This run uses the IHP SG13G2 PDK with a modified .lib file. The gates' delay, capacitance and power values were changed, so the results differ from those of the original IHP SG13G2. The other PDK files (.lef, .gds, wire RC) are unchanged.

[config.mk]
export PLATFORM = ihp-sg13g2
export DESIGN_NAME = wb_bus_arbiter_rr
export DESIGN_NICKNAME = d
export VERILOG_FILES = /design/src/rtl/wb_bus_arbiter_rr_pkg.sv /design/src/rtl/rr_priority_picker.sv /design/src/rtl/wb_bus_arbiter_rr.sv
export SDC_FILE = /design/constraint.sdc
export NUM_CORES = 1
export LEC_CHECK = 0
export BUFFER_PORTS_ARGS = -buffer_cell sg13g2_buf_2
export CAP_MARGIN = 30
export CORE_AREA = 25 25 88 91
export CTS_CLUSTER_DIAMETER = 40
export CTS_CLUSTER_SIZE = 4
export DETAILED_ROUTE_END_ITERATION = 6
export DIE_AREA = 0 0 113 116
export GPL_TIMING_DRIVEN = 0
export LIB_FILES = /design/modified/sg13g2_stdcell_typ_1p20V_25C.lib
export PLACE_DENSITY = 0.83
export SKIP_LAST_GASP = 1
export SYNTH_ARGS = -nofsm -noshare
export SYNTH_HDL_FRONTEND = slang
export SYNTH_HIERARCHICAL = 1
export SYNTH_SLANG_ARGS = --single-unit
[constraint.sdc]
create_clock -name CLK_I -period 1.7 [get_ports CLK_I]
set_clock_uncertainty 0.05 [all_clocks]
set_input_delay 0.17 -clock CLK_I [delete_from_list [all_inputs] [get_ports CLK_I]]
set_output_delay 0.17 -clock CLK_I [all_outputs]
set_load 0.01 [all_outputs]
[src/rtl/wb_bus_arbiter_rr_pkg.sv]
// Shared definitions for the round-robin Wishbone bus arbiter.
package wb_bus_arbiter_rr_pkg;

  typedef enum logic [1:0] {
    ARB_IDLE    = 2'd0,
    ARB_GRANT   = 2'd1,
    ARB_HANDOFF = 2'd2
  } arb_state_t;

  localparam int MAX_CORES        = 4;
  localparam int DEFAULT_MAX_HOLD = 256;
  localparam int DEFAULT_CNT_W    = 9;

endpackage

[src/rtl/rr_priority_picker.sv]
// Combinational round-robin pick: rotate requests by the pointer, take the
// lowest set bit, rotate the index back. Zero latency, no backpressure.
module rr_priority_picker #(
  parameter int NUM_REQ = 4,
  parameter int SEL_W   = 2
) (
  input  logic [NUM_REQ-1:0] i_req,
  input  logic [SEL_W-1:0]   i_ptr,
  output logic [NUM_REQ-1:0] o_onehot,
  output logic [SEL_W-1:0]   o_idx,
  output logic               o_vld
);

  logic [NUM_REQ-1:0] w_rot;
  logic [SEL_W-1:0]   w_idx_rot;

  always_comb begin
    w_rot = '0;
    for (int i = 0; i < NUM_REQ; i++) begin
      w_rot[i] = i_req[SEL_W'(i) + i_ptr];
    end
  end

  // Descending scan so the lowest set bit is the last one written.
  always_comb begin
    w_idx_rot = '0;
    for (int i = NUM_REQ - 1; i >= 0; i--) begin
      if (w_rot[i]) w_idx_rot = SEL_W'(i);
    end
  end

  always_comb begin
    o_vld           = |i_req;
    o_idx           = w_idx_rot + i_ptr;
    o_onehot        = '0;
    o_onehot[o_idx] = o_vld;
  end

endmodule

[src/rtl/wb_bus_arbiter_rr.sv]
// Round-robin owner arbitration for the shared Wishbone master bus, with
// hold-time preemption (never mid-beat) and sticky spurious-ACK detection.
module wb_bus_arbiter_rr
  import wb_bus_arbiter_rr_pkg::*;
#(
  parameter int NUM_REQ  = MAX_CORES,
  parameter int SEL_W    = $clog2(NUM_REQ),
  parameter int MAX_HOLD = DEFAULT_MAX_HOLD,
  parameter int CNT_W    = DEFAULT_CNT_W
) (
  input  logic               CLK_I,
  input  logic               RST_I,
  input  logic [NUM_REQ-1:0] iRequest,
  input  logic [NUM_REQ-1:0] iStb,
  input  logic               ACK_I,
  output logic [NUM_REQ-1:0] oGrant,
  output logic [SEL_W-1:0]   oBusSelect,
  output logic               STB_O,
  output logic [NUM_REQ-1:0] oAck,
  output logic               oBusy,
  output logic               oSpuriousAck
);

  localparam bit               PREEMPT_EN = (MAX_HOLD != 0);
  localparam logic [CNT_W-1:0] HOLD_LIM   = CNT_W'(MAX_HOLD);

  arb_state_t         r_state, w_state_nxt;
  logic [SEL_W-1:0]   r_ptr, w_ptr_nxt, w_sel_nxt, w_pick_idx;
  logic [NUM_REQ-1:0] w_pick_oh, w_grant_nxt;
  logic [CNT_W-1:0]   r_cnt, w_cnt_nxt;
  logic               w_pick_vld, w_busy_nxt;
  logic               w_owner_req, w_owner_stb, w_others, w_preempt, w_release;

  rr_priority_picker #(.NUM_REQ(NUM_REQ), .SEL_W(SEL_W)) u_picker (
    .i_req    (iRequest),
    .i_ptr    (r_ptr),
    .o_onehot (w_pick_oh),
    .o_idx    (w_pick_idx),
    .o_vld    (w_pick_vld)
  );

  assign w_owner_req = iRequest[oBusSelect];
  assign w_owner_stb = iStb[oBusSelect];
  assign w_others    = |(iRequest & ~oGrant);
  assign w_preempt   = PREEMPT_EN && (r_cnt >= HOLD_LIM) && w_others && !w_owner_stb;
  assign w_release   = !w_owner_req || w_preempt;

  always_ff @(posedge CLK_I or negedge RST_I) begin
    if (!RST_I) r_state <= ARB_IDLE;
    else        r_state <= w_state_nxt;
  end

  always_comb begin
    w_state_nxt = r_state;
    case (r_state)
      ARB_IDLE:    if (w_pick_vld) w_state_nxt = ARB_GRANT;
      ARB_GRANT:   if (w_release)  w_state_nxt = ARB_HANDOFF;
      ARB_HANDOFF: w_state_nxt = w_pick_vld ? ARB_GRANT : ARB_IDLE;
      default:     w_state_nxt = ARB_IDLE;
    endcase
  end

  // Next values of the registered outputs; the counter only runs while granted.
  always_comb begin
    w_grant_nxt = '0;
    w_sel_nxt   = oBusSelect;
    w_busy_nxt  = 1'b0;
    w_ptr_nxt   = r_ptr;
    w_cnt_nxt   = '0;
    case (r_state)
      ARB_IDLE, ARB_HANDOFF: begin
        if (w_pick_vld) begin
          w_grant_nxt = w_pick_oh;
          w_sel_nxt   = w_pick_idx;
          w_busy_nxt  = 1'b1;
        end
      end
      ARB_GRANT: begin
        if (w_release) begin
          w_ptr_nxt = oBusSelect + SEL_W'(1);
        end else begin
          w_grant_nxt = oGrant;
          w_busy_nxt  = 1'b1;
          w_cnt_nxt   = (r_cnt == '1) ? r_cnt : r_cnt + CNT_W'(1);
        end
      end
      default: ;
    endcase
  end

  always_ff @(posedge CLK_I or negedge RST_I) begin
    if (!RST_I) begin
      oGrant       <= '0;
      oBusSelect   <= '0;
      oBusy        <= 1'b0;
      r_ptr        <= '0;
      r_cnt        <= '0;
      oSpuriousAck <= 1'b0;
    end else begin
      oGrant     <= w_grant_nxt;
      oBusSelect <= w_sel_nxt;
      oBusy      <= w_busy_nxt;
      r_ptr      <= w_ptr_nxt;
      r_cnt      <= w_cnt_nxt;
      if (ACK_I && !(|oGrant)) oSpuriousAck <= 1'b1;
    end
  end

  assign STB_O = |(iStb & oGrant);
  assign oAck  = oGrant & {NUM_REQ{ACK_I}};

endmodule

[ihp-sg13g2_excerpts/config.mk]
# Some lines of ihp-sg13g2/config.mk
# The design's config.mk overrides what is set with ?=.
export DONT_USE_CELLS += \
sg13g2_lgcp_1 \
sg13g2_sighold \
sg13g2_slgcp_1 \
sg13g2_dfrbp_2
export CORE_MARGIN ?= 17.5
export PLACE_DENSITY ?= 0.65
export MIN_ROUTING_LAYER    ?= Metal2
export MAX_ROUTING_LAYER    ?= Metal5
[ihp-sg13g2_excerpts/tech.lef]
# Some lines of ihp-sg13g2/lef/sg13g2_tech.lef
LAYER Metal2
  TYPE ROUTING ;
  DIRECTION VERTICAL ;
  PITCH 0.48 ;
  WIDTH 0.20 ;
END Metal2
LAYER Metal3
  TYPE ROUTING ;
  DIRECTION HORIZONTAL ;
  PITCH 0.42 ;
  WIDTH 0.20 ;
END Metal3
LAYER Metal4
  TYPE ROUTING ;
  DIRECTION VERTICAL ;
  PITCH 0.48 ;
  WIDTH 0.20 ;
END Metal4
LAYER Metal5
  TYPE ROUTING ;
  DIRECTION HORIZONTAL ;
  PITCH 0.42 ;
  WIDTH 0.20 ;
END Metal5
# Some lines of ihp-sg13g2/lef/sg13g2_stdcell.lef
SITE CoreSite
  CLASS CORE ;
  SIZE 0.48 BY 3.78 ;
END CoreSite
[ihp-sg13g2_excerpts/setRC.tcl]
# Some lines of ihp-sg13g2/setRC.tcl
# Resistance in kohm and capacitance in pF, per um of wire. Final timing uses extracted values instead.
set_layer_rc -layer Metal2 -resistance 2.53519E-03 -capacitance 1.69121E-04
set_layer_rc -layer Metal3 -resistance 1.54329E-03 -capacitance 1.82832E-04
set_layer_rc -layer Metal4 -resistance 6.31424E-04 -capacitance 1.66454E-04
set_layer_rc -layer Metal5 -resistance 6.84051E-04 -capacitance 8.57431E-05
set_wire_rc -signal -resistance 2.07259E-03 -capacitance 1.73072E-04
set_wire_rc -clock -resistance 2.48603E-03 -capacitance 1.44812E-04
[ihp-sg13g2_excerpts/modified/cells.lib]
/* modified .lib (not the original values) */
/* An excerpt, not the whole library; the values are the modified ones that the flow read. It holds,
   for a selection of cell families, the type with the most total area after synthesis (run 1). Some
   cells of the worst setup path after layout (run 1) are included. Delay tables are given for some
   arcs of that path, cut to the rows and columns near its slews and loads. The other tables are
   samples, cut to their first index points. Other cells, attributes and tables are omitted. */
/* /design/modified/sg13g2_stdcell_typ_1p20V_25C.lib (modified) */
library (sg13g2_stdcell_typ_1p20V_25C) {
  delay_model : table_lookup;
  capacitive_load_unit (1,pf);
  leakage_power_unit : "1pW";
  time_unit : "1ns";
  voltage_unit : "1V";
  input_threshold_pct_fall : 50;
  input_threshold_pct_rise : 50;
  nom_voltage : 1.2;
  output_threshold_pct_fall : 50;
  output_threshold_pct_rise : 50;
  slew_lower_threshold_pct_fall : 20;
  slew_lower_threshold_pct_rise : 20;
  slew_upper_threshold_pct_fall : 80;
  slew_upper_threshold_pct_rise : 80;
  power_lut_template (POWER_7x7ds1) {
    variable_1 : input_transition_time;
    variable_2 : total_output_net_capacitance;
  }
  lu_table_template (TIMING_DELAY_7x7ds1) {
    variable_1 : input_net_transition;
    variable_2 : total_output_net_capacitance;
  }
  power_lut_template (passive_POWER_7x1ds1) {
    variable_1 : input_transition_time;
  }
  cell (sg13g2_a21oi_1) {
    area : 9.072;
    cell_leakage_power : 200.335;
    pin (Y) {
      direction : "output";
      function : "!((A1*A2)+B1)";
      timing () {
        related_pin : "A1";
        timing_sense : negative_unate;
        timing_type : combinational;
        cell_rise (TIMING_DELAY_7x7ds1) {
          index_1 ("0.0186, 0.0966, 0.174");
          index_2 ("0.001, 0.0234");
          values ( \
            "0.032368, 0.123305", \
            "0.050127, 0.145702", \
            "0.0598483, 0.164532" \
          );
        }
      }
      internal_power () {
        related_pin : "B1";
        rise_power (POWER_7x7ds1) {
          index_1 ("0.0186, 0.0966, 0.174");
          index_2 ("0.001, 0.0234");
          values ( \
            "0.00141106, 0.0016926", \
            "0.00137366, 0.00153601", \
            "0.00147055, 0.00148784" \
          );
        }
      }
    }
    pin (A1) {
      direction : "input";
      capacitance : 0.00352629;
    }
    pin (A2) {
      direction : "input";
      capacitance : 0.0035679;
    }
    pin (B1) {
      direction : "input";
      capacitance : 0.0033676;
    }
  }
  cell (sg13g2_and2_1) {
    area : 9.072;
    cell_leakage_power : 181.645;
    pin (X) {
      direction : "output";
      function : "(A*B)";
      timing () {
        related_pin : "A";
        timing_sense : positive_unate;
        timing_type : combinational;
        cell_rise (TIMING_DELAY_7x7ds1) {
          index_1 ("0.0186, 0.0966, 0.174");
          index_2 ("0.001, 0.0234, 0.039");
          values ( \
            "0.0497231, 0.101311, 0.134089", \
            "0.0738654, 0.126184, 0.158904", \
            "0.0897082, 0.142646, 0.175536" \
          );
        }
      }
    }
    pin (A) {
      direction : "input";
      capacitance : 0.00300022;
    }
    pin (B) {
      direction : "input";
      capacitance : 0.00299262;
    }
  }
  cell (sg13g2_buf_16) {
    area : 45.36;
    cell_leakage_power : 2008.82;
    pin (X) {
      direction : "output";
      function : "A";
    }
    pin (A) {
      direction : "input";
      capacitance : 0.0177319;
    }
  }
  cell (sg13g2_buf_4) {
    area : 14.5152;
    pin (X) {
      direction : "output";
      function : "A";
      timing () {
        related_pin : "A";
        timing_sense : positive_unate;
        timing_type : combinational;
        cell_fall (TIMING_DELAY_7x7ds1) {
          index_1 ("0.0966, 0.174, 0.3294, 0.6408");
          index_2 ("0.001, 0.0936");
          values ( \
            "0.0639009, 0.105635", \
            "0.079696, 0.122765", \
            "0.102172, 0.148342", \
            "0.131871, 0.184015" \
          );
        }
      }
    }
    pin (A) {
      direction : "input";
      capacitance : 0.00385024;
    }
  }
  cell (sg13g2_dfrbpq_1) {
    area : 48.9888;
    cell_leakage_power : 510.516;
    pin (Q) {
      direction : "output";
      function : "IQ";
      timing () {
        related_pin : "CLK";
        timing_sense : non_unate;
        timing_type : rising_edge;
        cell_rise (TIMING_DELAY_7x7ds1) {
          index_1 ("0.0186, 0.0966");
          index_2 ("0.0234, 0.039");
          values ( \
            "0.157305, 0.188059", \
            "0.184388, 0.215225" \
          );
        }
      }
    }
    pin (CLK) {
      direction : "input";
      capacitance : 0.00312974;
      internal_power () {
        rise_power (passive_POWER_7x1ds1) {
          index_1 ("0.0186, 0.0966");
          values ( \
            "0.0079537, 0.00767556" \
          );
        }
      }
    }
    pin (D) {
      direction : "input";
      capacitance : 0.00160417;
    }
    pin (RESET_B) {
      direction : "input";
      capacitance : 0.00574793;
    }
    ff (IQ,IQN) {
      clear : "RESET_B'";
      clocked_on : "CLK";
      next_state : "D";
    }
  }
  cell (sg13g2_inv_1) {
    area : 5.4432;
    cell_leakage_power : 108.366;
    pin (Y) {
      direction : "output";
      function : "!(A)";
      timing () {
        related_pin : "A";
        timing_sense : negative_unate;
        timing_type : combinational;
        cell_rise (TIMING_DELAY_7x7ds1) {
          index_1 ("0.0186, 0.0966, 0.174");
          index_2 ("0.001, 0.0234");
          values ( \
            "0.0141896, 0.0585789", \
            "0.027485, 0.0878915", \
            "0.0341269, 0.111111" \
          );
        }
      }
    }
    pin (A) {
      direction : "input";
      capacitance : 0.00355564;
    }
  }
  cell (sg13g2_mux4_1) {
    area : 38.1024;
    cell_leakage_power : 576.569;
    pin (X) {
      direction : "output";
      function : "(A0*(!S0*!S1))+(A1*(S0*!S1))+(A2*(!S0*S1))+(A3*(S0*S1))";
      timing () {
        related_pin : "A0";
        timing_sense : positive_unate;
        timing_type : combinational;
        cell_rise (TIMING_DELAY_7x7ds1) {
          index_1 ("0.0186, 0.0966, 0.174");
          index_2 ("0.001, 0.0234");
          values ( \
            "0.129243, 0.204145", \
            "0.160219, 0.235247", \
            "0.186123, 0.262042" \
          );
        }
      }
    }
    pin (A0) {
      direction : "input";
      capacitance : 0.00389536;
    }
    pin (A1) {
      direction : "input";
      capacitance : 0.00386364;
    }
    pin (A2) {
      direction : "input";
      capacitance : 0.00389347;
    }
    pin (A3) {
      direction : "input";
      capacitance : 0.00397993;
    }
    pin (S0) {
      direction : "input";
      capacitance : 0.0115483;
    }
    pin (S1) {
      direction : "input";
      capacitance : 0.00702527;
    }
  }
  cell (sg13g2_nand2_1) {
    area : 7.2576;
    cell_leakage_power : 84.4954;
    pin (Y) {
      direction : "output";
      function : "!(A*B)";
    }
    pin (A) {
      direction : "input";
      capacitance : 0.00392486;
    }
    pin (B) {
      direction : "input";
      capacitance : 0.00405024;
    }
  }
  cell (sg13g2_nand4_1) {
    area : 10.8864;
    pin (Y) {
      direction : "output";
      function : "!(A*B*C*D)";
      timing () {
        related_pin : "D";
        timing_sense : negative_unate;
        timing_type : combinational;
        cell_fall (TIMING_DELAY_7x7ds1) {
          index_1 ("0.0186, 0.0966");
          index_2 ("0.001, 0.0234");
          values ( \
            "0.079638, 0.250454", \
            "0.104442, 0.278386" \
          );
        }
      }
    }
    pin (A) {
      direction : "input";
      capacitance : 0.0039046;
    }
    pin (B) {
      direction : "input";
      capacitance : 0.00409406;
    }
    pin (C) {
      direction : "input";
      capacitance : 0.00411954;
    }
    pin (D) {
      direction : "input";
      capacitance : 0.0040791;
    }
  }
  cell (sg13g2_nor2_1) {
    area : 7.2576;
    cell_leakage_power : 128.531;
    pin (Y) {
      direction : "output";
      function : "!(A+B)";
    }
    pin (A) {
      direction : "input";
      capacitance : 0.00325353;
    }
    pin (B) {
      direction : "input";
      capacitance : 0.00312339;
    }
  }
  cell (sg13g2_nor3_2) {
    area : 16.3296;
    pin (Y) {
      direction : "output";
      function : "!(A+B+C)";
      timing () {
        related_pin : "A";
        timing_sense : negative_unate;
        timing_type : combinational;
        cell_rise (TIMING_DELAY_7x7ds1) {
          index_1 ("0.0186, 0.0966");
          index_2 ("0.001, 0.0468, 0.078");
          values ( \
            "0.0502707, 0.197649, 0.296517", \
            "0.0683211, 0.217347, 0.316572" \
          );
        }
      }
    }
    pin (A) {
      direction : "input";
      capacitance : 0.00616287;
    }
    pin (B) {
      direction : "input";
      capacitance : 0.00615443;
    }
    pin (C) {
      direction : "input";
      capacitance : 0.00596188;
    }
  }
  cell (sg13g2_o21ai_1) {
    area : 9.072;
    cell_leakage_power : 119.042;
    pin (Y) {
      direction : "output";
      function : "!((A1+A2)*B1)";
      timing () {
        related_pin : "A1";
        timing_sense : negative_unate;
        timing_type : combinational;
        cell_rise (TIMING_DELAY_7x7ds1) {
          index_1 ("0.0186, 0.0966");
          index_2 ("0.001, 0.0234");
          values ( \
            "0.0594889, 0.199028", \
            "0.08486, 0.227868" \
          );
        }
      }
      internal_power () {
        related_pin : "B1";
        rise_power (POWER_7x7ds1) {
          index_1 ("0.0186, 0.0966");
          index_2 ("0.001, 0.0234");
          values ( \
            "0.00127734, 0.0016647", \
            "0.00116167, 0.00148667" \
          );
        }
      }
    }
    pin (A1) {
      direction : "input";
      capacitance : 0.00306811;
    }
    pin (A2) {
      direction : "input";
      capacitance : 0.00303995;
    }
    pin (B1) {
      direction : "input";
      capacitance : 0.00292076;
    }
  }
  cell (sg13g2_or4_1) {
    area : 14.5152;
    cell_leakage_power : 166.306;
    pin (X) {
      direction : "output";
      function : "(A+B+C+D)";
      timing () {
        related_pin : "A";
        timing_sense : positive_unate;
        timing_type : combinational;
        cell_rise (TIMING_DELAY_7x7ds1) {
          index_1 ("0.0186, 0.0966");
          index_2 ("0.001, 0.0234, 0.039");
          values ( \
            "0.0641725, 0.130331, 0.172307", \
            "0.105098, 0.171112, 0.213102" \
          );
        }
      }
    }
    pin (A) {
      direction : "input";
      capacitance : 0.00344184;
    }
    pin (B) {
      direction : "input";
      capacitance : 0.00332121;
    }
    pin (C) {
      direction : "input";
      capacitance : 0.00327764;
    }
    pin (D) {
      direction : "input";
      capacitance : 0.00316845;
    }
  }
  cell (sg13g2_xor2_1) {
    area : 14.5152;
    cell_leakage_power : 190.362;
    pin (X) {
      direction : "output";
      function : "(A^B)";
      timing () {
        related_pin : "A";
        timing_sense : non_unate;
        timing_type : combinational;
        cell_rise (TIMING_DELAY_7x7ds1) {
          index_1 ("0.0186, 0.0966, 0.174");
          index_2 ("0.001, 0.0234");
          values ( \
            "0.0452192, 0.146814", \
            "0.0672515, 0.172301", \
            "0.0807345, 0.193755" \
          );
        }
      }
    }
    pin (A) {
      direction : "input";
      capacitance : 0.00677942;
    }
    pin (B) {
      direction : "input";
      capacitance : 0.00606002;
    }
  }
}
# results with the modified .lib
Cells and area after synthesis (run 1), for the excerpt's cell types:

Cells by type
* dfrbpq_1: number 21, area 1028.8 sq um
* a21oi_1: number 12, area 108.9 sq um
* o21ai_1: number 12, area 108.9 sq um
* buf_16: number 2, area 90.7 sq um
* nor2_1: number 12, area 87.1 sq um
* mux4_1: number 2, area 76.2 sq um
* nand2_1: number 10, area 72.6 sq um
* and2_1: number 6, area 54.4 sq um
* inv_1: number 9, area 49.0 sq um
* nor3_2: number 3, area 49.0 sq um
* nand4_1: number 3, area 32.7 sq um
* xor2_1: number 2, area 29.0 sq um
* buf_4: number 1, area 14.5 sq um
* or4_1: number 1, area 14.5 sq um
* other types (17): number 37, area 428.1 sq um
* total: number 133, area 2244.3 sq um

Cell delays on the worst setup path of the routed design (run 1):

Extracted parasitics: loads include the wires, and delays are computed at the effective capacitance, not at the whole load.

* kind: flip-flop to flip-flop
* launch clock arrival: 0.1248 ns

Arcs
* dfrbpq_1: arc CLK->Q, edge in and out rise->rise, input wire delay 0.0000 ns, input slew 0.0491 ns, fanout 6, load capacitance 0.0290 pF, cell delay 0.1787 ns
* nand2b_1: arc A_N->Y, edge in and out rise->rise, input wire delay 0.0006 ns, input slew 0.0877 ns, fanout 1, load capacitance 0.0066 pF, cell delay 0.0940 ns
* nand4_1: arc D->Y, edge in and out rise->fall, input wire delay 0.0001 ns, input slew 0.0524 ns, fanout 1, load capacitance 0.0047 pF, cell delay 0.1191 ns
* nand3b_1: arc C->Y, edge in and out fall->rise, input wire delay 0.0000 ns, input slew 0.0873 ns, fanout 2, load capacitance 0.0109 pF, cell delay 0.0884 ns
* nand3b_1: arc B->Y, edge in and out rise->fall, input wire delay 0.0001 ns, input slew 0.0700 ns, fanout 6, load capacitance 0.0257 pF, cell delay 0.2188 ns
* buf_4: arc A->X, edge in and out fall->fall, input wire delay 0.0002 ns, input slew 0.2208 ns, fanout 3, load capacitance 0.0185 pF, cell delay 0.0947 ns
* buf_1: arc A->X, edge in and out fall->fall, input wire delay 0.0002 ns, input slew 0.0234 ns, fanout 8, load capacitance 0.0471 pF, cell delay 0.1039 ns
* nor3_2: arc A->Y, edge in and out fall->rise, input wire delay 0.0005 ns, input slew 0.0960 ns, fanout 1, load capacitance 0.0041 pF, cell delay 0.0782 ns

* arrival: 1.1025 ns
* data required time: 1.6916 ns
* setup slack: 0.5891 ns

# results with the modified .lib
==> results.txt, run 1 <==
----------------------------------------------------
[Global routing]
  GR Util Metal3 ... 5.80%
  Antenna violations before repair ... 0
  Number of global-route vias before repair ... 1,027
  Remaining global-route overflow ... 0
  Global-route wire length before repair ... 6850 microns
  Most used routing layer ... Metal2
  GRT Resource Usage Total ... 4.80%
  Metal2 usage in global routing ... 14.1%
  Largest net degree at the start of global routing ... 9
  Metal4 track demand over resource ... less than 1%

[Layout]
  Share of post-route cells with drive strength above 1 ... 22.7%
  Diodes inserted ... 0
  Post-route core utilization ... around 64%
  Synth-to-layout area growth ... 14.6%
  Total Nets Final ... 182
  Filler Cells Inserted ... roughly 200

[Synth]
  Count of synthesis-stage warnings from yosys ... 4
  Commonest register cell after synthesis ... dfrbpq_1
  Post-synthesis area per instance ... around 17 sq um
  Syn Std Cell Area ... between 2000 and 2500 sq um
  Synthesized net count ... ~140
  Largest cells by area after synthesis ... dfrbpq_1 46%, a21oi_1 4.9%, o21ai_1 4.9%
  Fraction of the yosys area taken by sequential cells ... between 40% and 50%
  Count of different cell masters after synthesis ... 31
  Largest area contributor in the synthesized netlist ... dfrbpq_1
  Post-synthesis sequential element count ... 21
  Number of instances in the synthesized netlist ... 133
  Proportion of netlist area held by the largest area contributor ... 45.8%

[Clocking]
  Hold buffer count at CTS ... 0
  Later-pin clock latency in the skew report ... approximately 0.12 ns
  Post-CTS clock slew at the launch and capture registers of the worst setup and hold paths ... about 0.050 ns
  CTS H-tree depth ... 2
  Clock tree from TritonCTS ... done
  Number of buffers created by CTS ... 5
  Worst-case clock buffer depth ... 2
  Resized cells post-CTS ... 0
  Clk sink count ... 21
  Cell at the root of the clock tree ... buf_2
  Number of buffers inserted by post-CTS setup repair ... 0

[Floorplanning]
  Count of pins on the block boundary ... 24
  Die height ... between 100 and 150 microns
  DIE WIDTH ... approximately 110 microns
  Taps Inserted ... 0
  Placeable Area ... around 4000 sq um
  Std cell rows ... 17
  Overall die area ... between 10,000 and 15,000 sq um
  Starting utilization of the core area ... a little under three fifths

[STA]
  Max-slew violation count ... 0
  Post-route fraction of the period consumed by the critical path ... 65.3%
  Max-fanout violation count ... 0
  Hold Fails Final Rpt ... 0
  RSZ-0062 raised after global routing ... no
  Finish-stage setup viols ... 0
  Rel. slew slack ... 90.9%
  Max Clock Freq ... about 900 MHz
  TNS Setup ... 0 ns
  Slew @ Worst Pin ... between 0.2 and 0.25 ns
  Shortest clock period the worst path allows after layout ... approximately 1.1 ns
  Hold slack ... approximately 0.11 ns
  Post-layout worst setup margin ... between 0.5 and 0.6 ns

[Drt]
  Residual antenna-violating net count after detailed routing ... 0
  DR WL Metal4 ... ~230 microns
  Number of vias per cell ... just over 6
  Via count ... between 1,000 and 1,500
  WL/cell ... 25.3 microns
  DRT Metal2 WL ... approximately 2700 microns
  DRC viols ... 0
  Final WL ... ~4400 microns
  Initial DRT Pass Iterations ... 4
  Metal3 wire len ... 1470 microns
  Iteration-0 DRC count of the detailed router ... 80

[Power]
  Cell Pwr Density ... around 540 nW/um^2
  Power, Total ... 1.40 mW
  Leak Pwr ... 116 nW
  IR drop worst, VDD ... ~4.2 mV

[Setup path]
  Critical Path Fanout Max ... 8
  Classification of the worst setup path ... reg -> reg
  Required arrival time at the worst endpoint ... 1.69 ns
  Critical path endpoint category ... flip-flop
  Sort of element at the start of the critical path ... flip-flop
  Critical path data arrival time ... ~1.1 ns

[Placement]
  Placer congestion estimate ... about 0.48
  Placement-stage worst setup slack ... ~0.47 ns
  Quantity of I/O buffers inserted on ports ... 23
  Sum of net half-perimeters after detailed placement ... approximately 3400 microns

[Run status]
  Outcome ... finished, final reports clean

[Worst hold path]
  Worst min path class ... in -> async

[Run]
  Maxcap violations ... 0

----------------------------------------------------
## path summary, 6_finish.rpt
kind	start	end	slack [ns]	cells after the start
setup / recovery	oGrant[3]	r_cnt[7]	0.59	7
hold / removal	RST_I	r_cnt[7]	0.11	1
setup reg to reg	oGrant[3]	r_cnt[7]	0.59	7
hold reg to reg	oSpuriousAck	oSpuriousAck	0.16	1
max in group asynchronous	RST_I	r_ptr[0]	1.14	3
min in group CLK_I	ACK_I	oSpuriousAck	0.14	2
## through the flow
step / std cells / cell area, sq um
after floorplan: 133 / 2240
after global placement: 156 / 2450
after detailed placement: 164 / 2510
after CTS: 172 / 2570
after global routing: 172 / 2570
final: 172 / 2570
## cell usage in the layout (no fill, tap or decap), drive strengths merged, types with 2 or more instances in the layout
| cell | synthesis | final |
|---|---|---|
| o21ai | 12 | 12 |
| a21oi | 12 | 12 |
| xor2 | 2 | 2 |
| dfrbpq | 21 | 21 |
| a22oi | 3 | 3 |
| nand3b | 2 | 2 |
| mux4 | 2 | 2 |
| nor2 | 12 | 12 |
| buf | 4 | 40 |
| mux2 | 4 | 4 |
| and2 | 6 | 6 |
| a21o | 4 | 4 |
| inv | 12 | 15 |
| nand2 | 11 | 11 |
| nor3 | 5 | 5 |
| nand2b | 6 | 6 |
| nor2b | 5 | 5 |
| nand4 | 3 | 3 |
## routing by layer
metal | up-vias | share of wire [%]
Metal4 | 0 | 5.2
Metal1 | 554 | -
Metal3 | 45 | 34
Metal5 | - | 0
Metal2 | 468 | 61
## sequential cells by signal (all words and copies together) (netlist names)
name / cells
oBusSelect: 2
oBusy: 1
oSpuriousAck: 1
oGrant: 4
r_ptr: 2
r_cnt: 9
r_state: 2
## report_power, final
group	switching (mW)	total [mW]	internal, mW
clock	0.123	0.156	0.0328
combinational	0.317	0.529	0.212
sequential	0.104	0.713	0.609
total	0.543	1.40	0.854
## cell usage after synthesis, types with 3 or more instances
library cell and count:
mux2_1 3, and2_1 6, nor3_2 3, a21oi_1 12, nand4_1 3, dfrbpq_1 21
nand2b_1 6, nor2b_1 5, a22oi_1 3, a21o_1 4, o21ai_1 12, inv_1 9
inv_4 3, nor2_1 12, nand2_1 10
## kinds of logic (layout without fill, tap and decap cells)
kind of cell,count (synthesis),after routing,share of synthesized area (%)
and+or+nand+nor,55,55,22.8
xor gates and xnor gates,3,3,1.94
DFF,21,21,45.8
muxes,6,6,6.71
buffers and inverters,16,55,8.65
AOI/OAI and AO/OA,32,32,14.1
## worst max-delay path: stages, from the launching register on
cell and delay, ns:
dfrbpq_1 0.18, nand2b_1 0.09, nand4_1 0.12, nand3b_1 0.09, nand3b_1 0.22, buf_4 0.09, buf_1 0.10, nor3_2 0.08
## area by class of cell
cell class | count | area, sq um | share of cell area, %
sequential | 21 | 1030 | 40.0
multi-input combinational | 96 | 1020 | 39.7
timing repair buffer | 31 | 267 | 10.4
buffer | 4 | 112 | 4.37
inverter | 12 | 81.6 | 3.17
clock buffer | 5 | 45.4 | 1.76
clock inverter | 3 | 16.3 | 0.635
(Power assumes the default switching activity.)
==> run 2: changes to the inputs <==
--- a/config.mk
+++ b/config.mk
@@ -5,16 +5,17 @@
 export SDC_FILE = /design/constraint.sdc
 export NUM_CORES = 1
 export LEC_CHECK = 0
+export ABC_AREA = 1
 export BUFFER_PORTS_ARGS = -buffer_cell sg13g2_buf_2
 export CAP_MARGIN = 30
-export CORE_AREA = 25 25 88 91
+export CORE_MARGIN = 25
+export CORE_UTILIZATION = 57
 export CTS_CLUSTER_DIAMETER = 40
 export CTS_CLUSTER_SIZE = 4
 export DETAILED_ROUTE_END_ITERATION = 6
-export DIE_AREA = 0 0 113 116
 export GPL_TIMING_DRIVEN = 0
 export LIB_FILES = /design/modified/sg13g2_stdcell_typ_1p20V_25C.lib
-export PLACE_DENSITY = 0.83
+export PLACE_DENSITY = 0.81
 export SKIP_LAST_GASP = 1
 export SYNTH_ARGS = -nofsm -noshare
 export SYNTH_HDL_FRONTEND = slang
==> constraint.sdc (replaced) <==
create_clock -name CLK_I -period 1.15 [get_ports CLK_I]
set_clock_uncertainty 0.05 [all_clocks]
set_input_delay 0.115 -clock CLK_I [delete_from_list [all_inputs] [get_ports CLK_I]]
set_output_delay 0.115 -clock CLK_I [all_outputs]
set_load 0.01 [all_outputs]
# results with the modified .lib
==> results.txt, run 2 <==
----------------------------------------------------
[Clocking]
  Later-pin clock latency in the skew report ... 0.12 ns (about the same)
  Number of buffers inserted by post-CTS setup repair ... 0 (unchanged)
  Worst-case clock buffer depth ... 2 (unchanged)
  Cell at the root of the clock tree ... buf_2
  Clk sink count ... 21 (unchanged)
  Hold buffer count at CTS ... 0 (unchanged)
  Number of buffers created by CTS ... 5 (unchanged)
  Post-CTS clock slew at the launch and capture registers of the worst setup and hold paths ... 0.04 ns (about the same)
  Resized cells post-CTS ... 0 (unchanged)
  CTS H-tree depth ... 2 (unchanged)
  Clock tree from TritonCTS ... done

[Global routing]
  Remaining global-route overflow ... 0 (unchanged)
  Antenna violations before repair ... 0 (unchanged)
  Largest net degree at the start of global routing ... 9 (unchanged)
  Global-route wire length before repair ... 7600 microns (+11%)
  Number of global-route vias before repair ... 1,313 (+28%)
  GRT Resource Usage Total ... 4.88% (+0.086 points)

[Synth]
  Post-synthesis area per instance ... 13.7 sq um (-19%)
  Count of different cell masters after synthesis ... 22 (-29%)
  Largest cells by area after synthesis ... dfrbpq_1 40%, nor2_1 14%, nor2_2 8.0%
  Largest area contributor in the synthesized netlist ... dfrbpq_1
  Leading cell types by count after synthesis ... 50 x nor2_1, 26 x inv_1, 21 x dfrbpq_1
  Number of instances in the synthesized netlist ... 187 (+41%)
  Count of synthesis-stage warnings from yosys ... 4 (unchanged)
  Post-synthesis sequential element count ... 21 (unchanged)
  Proportion of netlist area held by the largest area contributor ... 40.0% (-5.8 points)
  Fraction of the yosys area taken by sequential cells ... 40.0% (-5.8 points)
  Synthesized net count ... 198 (+38%)
  Syn Std Cell Area ... 2570 sq um (+15%)
  Most common cell in the synthesized netlist ... nor2_1
  Commonest register cell after synthesis ... dfrbpq_1

[STA]
  Shortest clock period the worst path allows after layout ... 1.02 ns (-0.0935 ns)
  Max Clock Freq ... 983 MHz (+9.2%)
  Post-route fraction of the period consumed by the critical path ... 88.5% (+23 points)
  Hold Fails Final Rpt ... 0 (unchanged)
  Finish-stage setup viols ... 0 (unchanged)
  Slew @ Worst Pin ... 0.315 ns (+0.0861 ns)
  RSZ-0062 raised after global routing ... no
  Max-fanout violation count ... 0 (unchanged)
  Rel. slew slack ... 87.4% (-3.4 points)
  Max-slew violation count ... 0 (unchanged)
  TNS Setup ... 0 ns (unchanged)

[Setup path]
  Critical Path Stages ... 9 (+2)
  Worst reg2reg startpoint ... oBusSelect[0]
  Top delay family on crit path ... compound AO/OA/AOI/OAI gates
  Cell with the biggest individual delay on the critical path ... dfrbpq_1
  Critical path data arrival time ... 1.01 ns (-0.09 ns)
  CP peak stage delay ... 0.18 ns (-0.04 ns)
  Sum of buffers and inverters on the critical path ... 3 (+1)
  FF-to-FF End ... r_cnt[1]
  Critical path endpoint category ... flip-flop
  Crit-path cells ... inv_1 -> a21oi_1 -> o21ai_1 -> nand2_1 -> a21oi_2 -> nand2_1 -> buf_4 -> buf_1 -> a21oi_1
  Required arrival time at the worst endpoint ... 1.14 ns (-0.55 ns)
  Path depth of the worst reg2reg path ... 9 (+2)
  Source of the critical timing path ... oBusSelect[0]
  Critical Path Fanout Max ... 8 (unchanged)
  End point of the critical path ... r_cnt[1]
  Classification of the worst setup path ... reg -> reg
  Sort of element at the start of the critical path ... flip-flop
  R2R setup slack ... 0.13 ns (-0.46 ns)

[Placement]
  Sum of net half-perimeters after detailed placement ... 3900 microns (+14%)
  Quantity of I/O buffers inserted on ports ... 23 (unchanged)
  Placed cell area ... 2810 sq um (+12%)
  Placer congestion estimate ... 0.523 (+9.3%)

[Floorplanning]
  Starting utilization of the core area ... 60.0% (+4.0 points)
  Std cell rows ... 17 (unchanged)
  Overall die area ... 13,700 sq um (+4.7%)
  Placeable Area ... 4290 sq um (+6.9%)
  Die height ... 117 microns (+1.0%)
  Count of pins on the block boundary ... 24 (unchanged)
  DIE WIDTH ... 117 microns (+3.7%)
  Taps Inserted ... 0 (unchanged)

[Drt]
  WL/cell ... 20.9 microns (-17%)
  Number of vias per cell ... 5.60 (-9.7%)
  Iteration-0 DRC count of the detailed router ... 73 (-8.8%)
  Via count ... 1,243 (+16%)
  DRC viols ... 0 (unchanged)
  Metal3 wire len ... 1920 microns (+31%)
  DR WL Metal4 ... 107 microns (-53%)
  Residual antenna-violating net count after detailed routing ... 0 (unchanged)
  Initial DRT Pass Iterations ... 4 (unchanged)
  DRT Metal2 WL ... 2620 microns (-1.7%)
  Final WL ... 4650 microns (+6.7%)

[Power]
  Leak Pwr ... 115 nW (-0.12%)
  IR drop worst, VDD ... 13.6 mV (+230%)
  Cell Pwr Density ... 966 nW/um^2 (+78%)

[Layout]
  Largest register FFs ... 9 (unchanged)
  Diodes inserted ... 0 (unchanged)
  Total Nets Final ... 232 (+27%)
  Synth-to-layout area growth ... 11.6%
  Most frequent cells in the layout ... 50 x nor2_1, 29 x inv_1, 28 x buf_2, 21 x dfrbpq_1
  Post-route design area ... 2870 sq um (+12%)
  Share of post-route cells with drive strength above 1 ... 28.8% (+6.2 points)
  Registers with the highest flip-flop counts ... r_cnt: 9 flops, oGrant: 4 flops
  Largest reg by FF count ... r_cnt
  Most common library cell in the layout ignoring fill and taps ... nor2_1

[Worst hold path]
  Worst min path class ... in -> reg
  Launch instance of the worst min-delay path ... ACK_I

[Run status]
  Outcome ... finished, final reports clean

[Run]
  Maxcap violations ... 0 (unchanged)

----------------------------------------------------
-- run 2: final cells by class --
type                            instances  area [sq um]
Buffer                                  4          98.0
Clock buffer                            5          45.4
Clock inverter                          3          16.3
Fill cell                             237          1420
Inverter                               29           174
Multi-Input combinational cell        133          1270
Sequential cell                        21          1030
Timing Repair Buffer                   27           238
-- run 2: tightest hold or removal path, cell delays in order --
cell     delay (ns)
buf_2          0.04
inv_1          0.05
nor4_1         0.03
a21oi_1        0.05
inv_1          0.02
-- run 2: logic make-up (layout without fill, tap and decap cells) --
family	Yosys count	after routing	share of synthesized area [%]
compound gates	31	31	11.9
flops	21	21	40.0
xor+xnor	9	9	5.08
buf+inv	33	68	10.6
simple gates	93	93	32.4
-- run 2: per-stage QoR --
step | hold WS [ns] | total power, mW | worst slack (ns) | std cells | utilization, %
2_1_floorplan | 0.134 | 2.19 | 0.289 | 187 | -
3_5_place_dp | 0.145 | 2.56 | 0.146 | 214 | 65.5
6_report | 0.146 | 2.77 | 0.133 | 222 | 66.9
5_1_grt | 0.157 | 3.00 | 0.0575 | 222 | 66.9
4_1_cts | 0.145 | 2.78 | 0.129 | 222 | 66.9
3_3_place_gp | 0.140 | 2.48 | 0.213 | 210 | 64.8
-- run 2: layer usage --
metal	GRT usage, %	up-vias	share of wire (%)
Metal5	0	-	0
Metal4	0.135	0	2.3
Metal3	7.30	33	41
Metal2	12.8	533	56
Metal1	-	677	-
-- run 2: power by group --
group	internal, mW	total (mW)	switching (mW)
sequential	0.911	1.03	0.123
clock	0.0482	0.216	0.168
combinational	0.472	1.52	1.05
total	1.43	2.77	1.34
-- run 2: how the worst min path moves through the flow --
stage	end	cells after the start
4_1_cts	oSpuriousAck	5
6_report	oSpuriousAck	5
3_3_place_gp	oSpuriousAck	2
5_1_grt	oSpuriousAck	5
3_5_place_dp	oSpuriousAck	2
2_1_floorplan	oBusSelect[0]	0
==> run 3: changes to the inputs <==
--- a/config.mk
+++ b/config.mk
@@ -16,6 +16,7 @@
 export GPL_TIMING_DRIVEN = 0
 export LIB_FILES = /design/modified/sg13g2_stdcell_typ_1p20V_25C.lib
 export PLACE_DENSITY = 0.81
+export RECOVER_POWER = 50
 export SKIP_LAST_GASP = 1
 export SYNTH_ARGS = -nofsm -noshare
 export SYNTH_HDL_FRONTEND = slang
# results with the modified .lib
==> results.txt, run 3 (same netlist as run 2, synthesis figures left out) <==
----------------------------------------------------
[Run status]
  Outcome ... finished, final reports clean

[Drt]
  Iteration-0 DRC count of the detailed router ... 72 (-1.4%)
  WL/cell ... 21.0 microns (+0.32%)
  Number of vias per cell ... 5.63 (+0.56%)
  Initial DRT Pass Iterations ... 4 (unchanged)
  Via count ... 1,250 (+0.56%)
  Residual antenna-violating net count after detailed routing ... 0 (unchanged)
  DRC viols ... 0 (unchanged)
  Final WL ... 4670 microns (+0.32%)

[STA]
  Slew @ Worst Pin ... 0.315 ns (-0.0000136 ns)
  Shortest clock period the worst path allows after layout ... 1.02 ns (+0.00658 ns)
  Post-route fraction of the period consumed by the critical path ... 89.0% (+0.57 points)
  Max-fanout violation count ... 0 (unchanged)
  RSZ-0062 raised after global routing ... no
  Rel. slew slack ... 87.4% (about the same)
  Hold Fails Final Rpt ... 0 (unchanged)
  TNS Setup ... 0 ns (unchanged)
  Max-slew violation count ... 0 (unchanged)
  Finish-stage setup viols ... 0 (unchanged)
  Max Clock Freq ... 977 MHz (-0.64%)

[Setup path]
  Classification of the worst setup path ... reg -> reg
  FF-to-FF End ... r_cnt[1]
  Cell with the biggest individual delay on the critical path ... dfrbpq_1
  Path depth of the worst reg2reg path ... 9 (unchanged)
  Crit-path cells ... inv_1 -> a21oi_1 -> o21ai_1 -> nand2_1 -> a21oi_2 -> nand2_1 -> buf_4 -> buf_1 -> a21oi_1
  Source of the critical timing path ... oBusSelect[0]
  Top delay family on crit path ... compound AO/OA/AOI/OAI gates
  Critical Path Fanout Max ... 8 (unchanged)
  R2R setup slack ... 0.13 ns (about the same)
  Critical path data arrival time ... 1.01 ns (about the same)
  Sort of element at the start of the critical path ... flip-flop
  Required arrival time at the worst endpoint ... 1.14 ns (about the same)
  Worst reg2reg startpoint ... oBusSelect[0]
  Critical path endpoint category ... flip-flop
  Sum of buffers and inverters on the critical path ... 3 (unchanged)
  CP peak stage delay ... 0.18 ns (about the same)

[Global routing]
  Global-route wire length before repair ... 7600 microns (unchanged)
  Largest net degree at the start of global routing ... 9 (unchanged)
  Number of global-route vias before repair ... 1,313 (unchanged)
  GRT Resource Usage Total ... 4.88% (unchanged)
  Antenna violations before repair ... 0 (unchanged)
  Remaining global-route overflow ... 0 (unchanged)

[Floorplanning]
  Placeable Area ... 4290 sq um (unchanged)
  DIE WIDTH ... 117 microns (unchanged)
  Taps Inserted ... 0 (unchanged)
  Overall die area ... 13,700 sq um (unchanged)
  Std cell rows ... 17 (unchanged)
  Die height ... 117 microns (unchanged)
  Starting utilization of the core area ... 60.0% (unchanged)
  Count of pins on the block boundary ... 24 (unchanged)

[Layout]
  Post-route design area ... 2860 sq um (-0.38%)
  Most common library cell in the layout ignoring fill and taps ... nor2_1
  Share of post-route cells with drive strength above 1 ... 26.1% (-2.7 points)
  Diodes inserted ... 0 (unchanged)
  Total Nets Final ... 232 (unchanged)
  Most frequent cells in the layout ... 50 x nor2_1, 29 x inv_1, 22 x buf_2, 21 x dfrbpq_1
  Flip-flop and latch area ... 1030 sq um (unchanged)
  Registers with the highest flip-flop counts ... r_cnt: 9 flops, oGrant: 4 flops
  Combined area of the multi-input logic cells ... 1270 sq um (unchanged)
  Synth-to-layout area growth ... 11.2%
  Filler Cells Inserted ... 243 (+2.5%)
  Largest register FFs ... 9 (unchanged)
  Largest reg by FF count ... r_cnt

[Power]
  Leak Pwr ... 115 nW (-0.53%)
  IR drop worst, VDD ... 13.6 mV (-0.34%)
  Cell Pwr Density ... 969 nW/um^2 (+0.28%)

[Clocking]
  Hold buffer count at CTS ... 0 (unchanged)
  Post-CTS clock slew at the launch and capture registers of the worst setup and hold paths ... 0.05 ns (about the same)
  Clk sink count ... 21 (unchanged)
  Later-pin clock latency in the skew report ... 0.12 ns (about the same)
  Resized cells post-CTS ... 0 (unchanged)
  Number of buffers inserted by post-CTS setup repair ... 0 (unchanged)
  CTS H-tree depth ... 2 (unchanged)
  Worst-case clock buffer depth ... 2 (unchanged)
  Cell at the root of the clock tree ... buf_2
  Clock tree from TritonCTS ... done
  Number of buffers created by CTS ... 5 (unchanged)

[Worst hold path]
  Number of instances on the worst hold path ... 5 (unchanged)
  Worst min path class ... in -> reg
  Launch instance of the worst min-delay path ... ACK_I
  Hold Path Sink ... oSpuriousAck

[Placement]
  Quantity of I/O buffers inserted on ports ... 23 (unchanged)
  Placer congestion estimate ... 0.523 (unchanged)
  Placed cell area ... 2810 sq um (unchanged)
  Sum of net half-perimeters after detailed placement ... 3900 microns (unchanged)

[Run]
  Maxcap violations ... 0 (unchanged)

----------------------------------------------------
-- run 3: changes by cell type in the layout (fill, tap and decap cells not counted) --
cell,change
buf_1,+6
buf_2,-6
-- run 3: cell type report --
type	count	area share, %
timing repair buffer	27	7.93
clock buffer	5	1.59
sequential	21	36.0
clock inverter	3	0.571
inverter	29	6.09
multi-input combinational	133	44.4
buffer	4	3.43
-- run 3: worst max-delay path by stage --
stage                            to  depth (start not counted)  slack (ns)
final                      r_cnt[1]                          9        0.13
after global placement    oGrant[2]                         13        0.21
after floorplan           oGrant[0]                         15        0.29
after CTS                  r_cnt[8]                          9        0.13
after detailed placement   r_cnt[1]                          9        0.15
after global routing       r_cnt[8]                          9        0.06
-- run 3: routing by layer --
layer | GRT usage, % | part of all wire [%] | wire length [microns]
Metal3 | 7.30 | 41 | 1920
Metal2 | 12.8 | 56 | 2630
Metal5 | 0 | 0 | 0
Metal4 | 0.135 | 2.4 | 111
-- run 3: metrics by stage --
step | total power, mW | hold slack, ns | utilization (%) | std cells | worst slack (ns)
final | 2.77 | 0.148 | 66.7 | 222 | 0.126
after global routing | 3.00 | 0.157 | 66.7 | 222 | 0.0575
after CTS | 2.78 | 0.145 | 66.9 | 222 | 0.129
after detailed placement | 2.56 | 0.145 | 65.5 | 214 | 0.146
after global placement | 2.48 | 0.140 | 64.8 | 210 | 0.213
after floorplan | 2.19 | 0.134 | - | 187 | 0.289
-- run 3: where the power goes --
part           internal (mW)  total (mW)  switching, mW
combinational          0.466        1.52           1.05
sequential             0.911        1.03          0.123
clock                 0.0482       0.216          0.168
total                   1.43        2.77           1.35
-- run 3: worst register-to-register path, delay by kind of cell, from the launching register on --
kind            cells  stage delay (ns)
buf+inv             3             0.23
compound gates      4             0.25
flops               1             0.18
simple gates        2             0.24
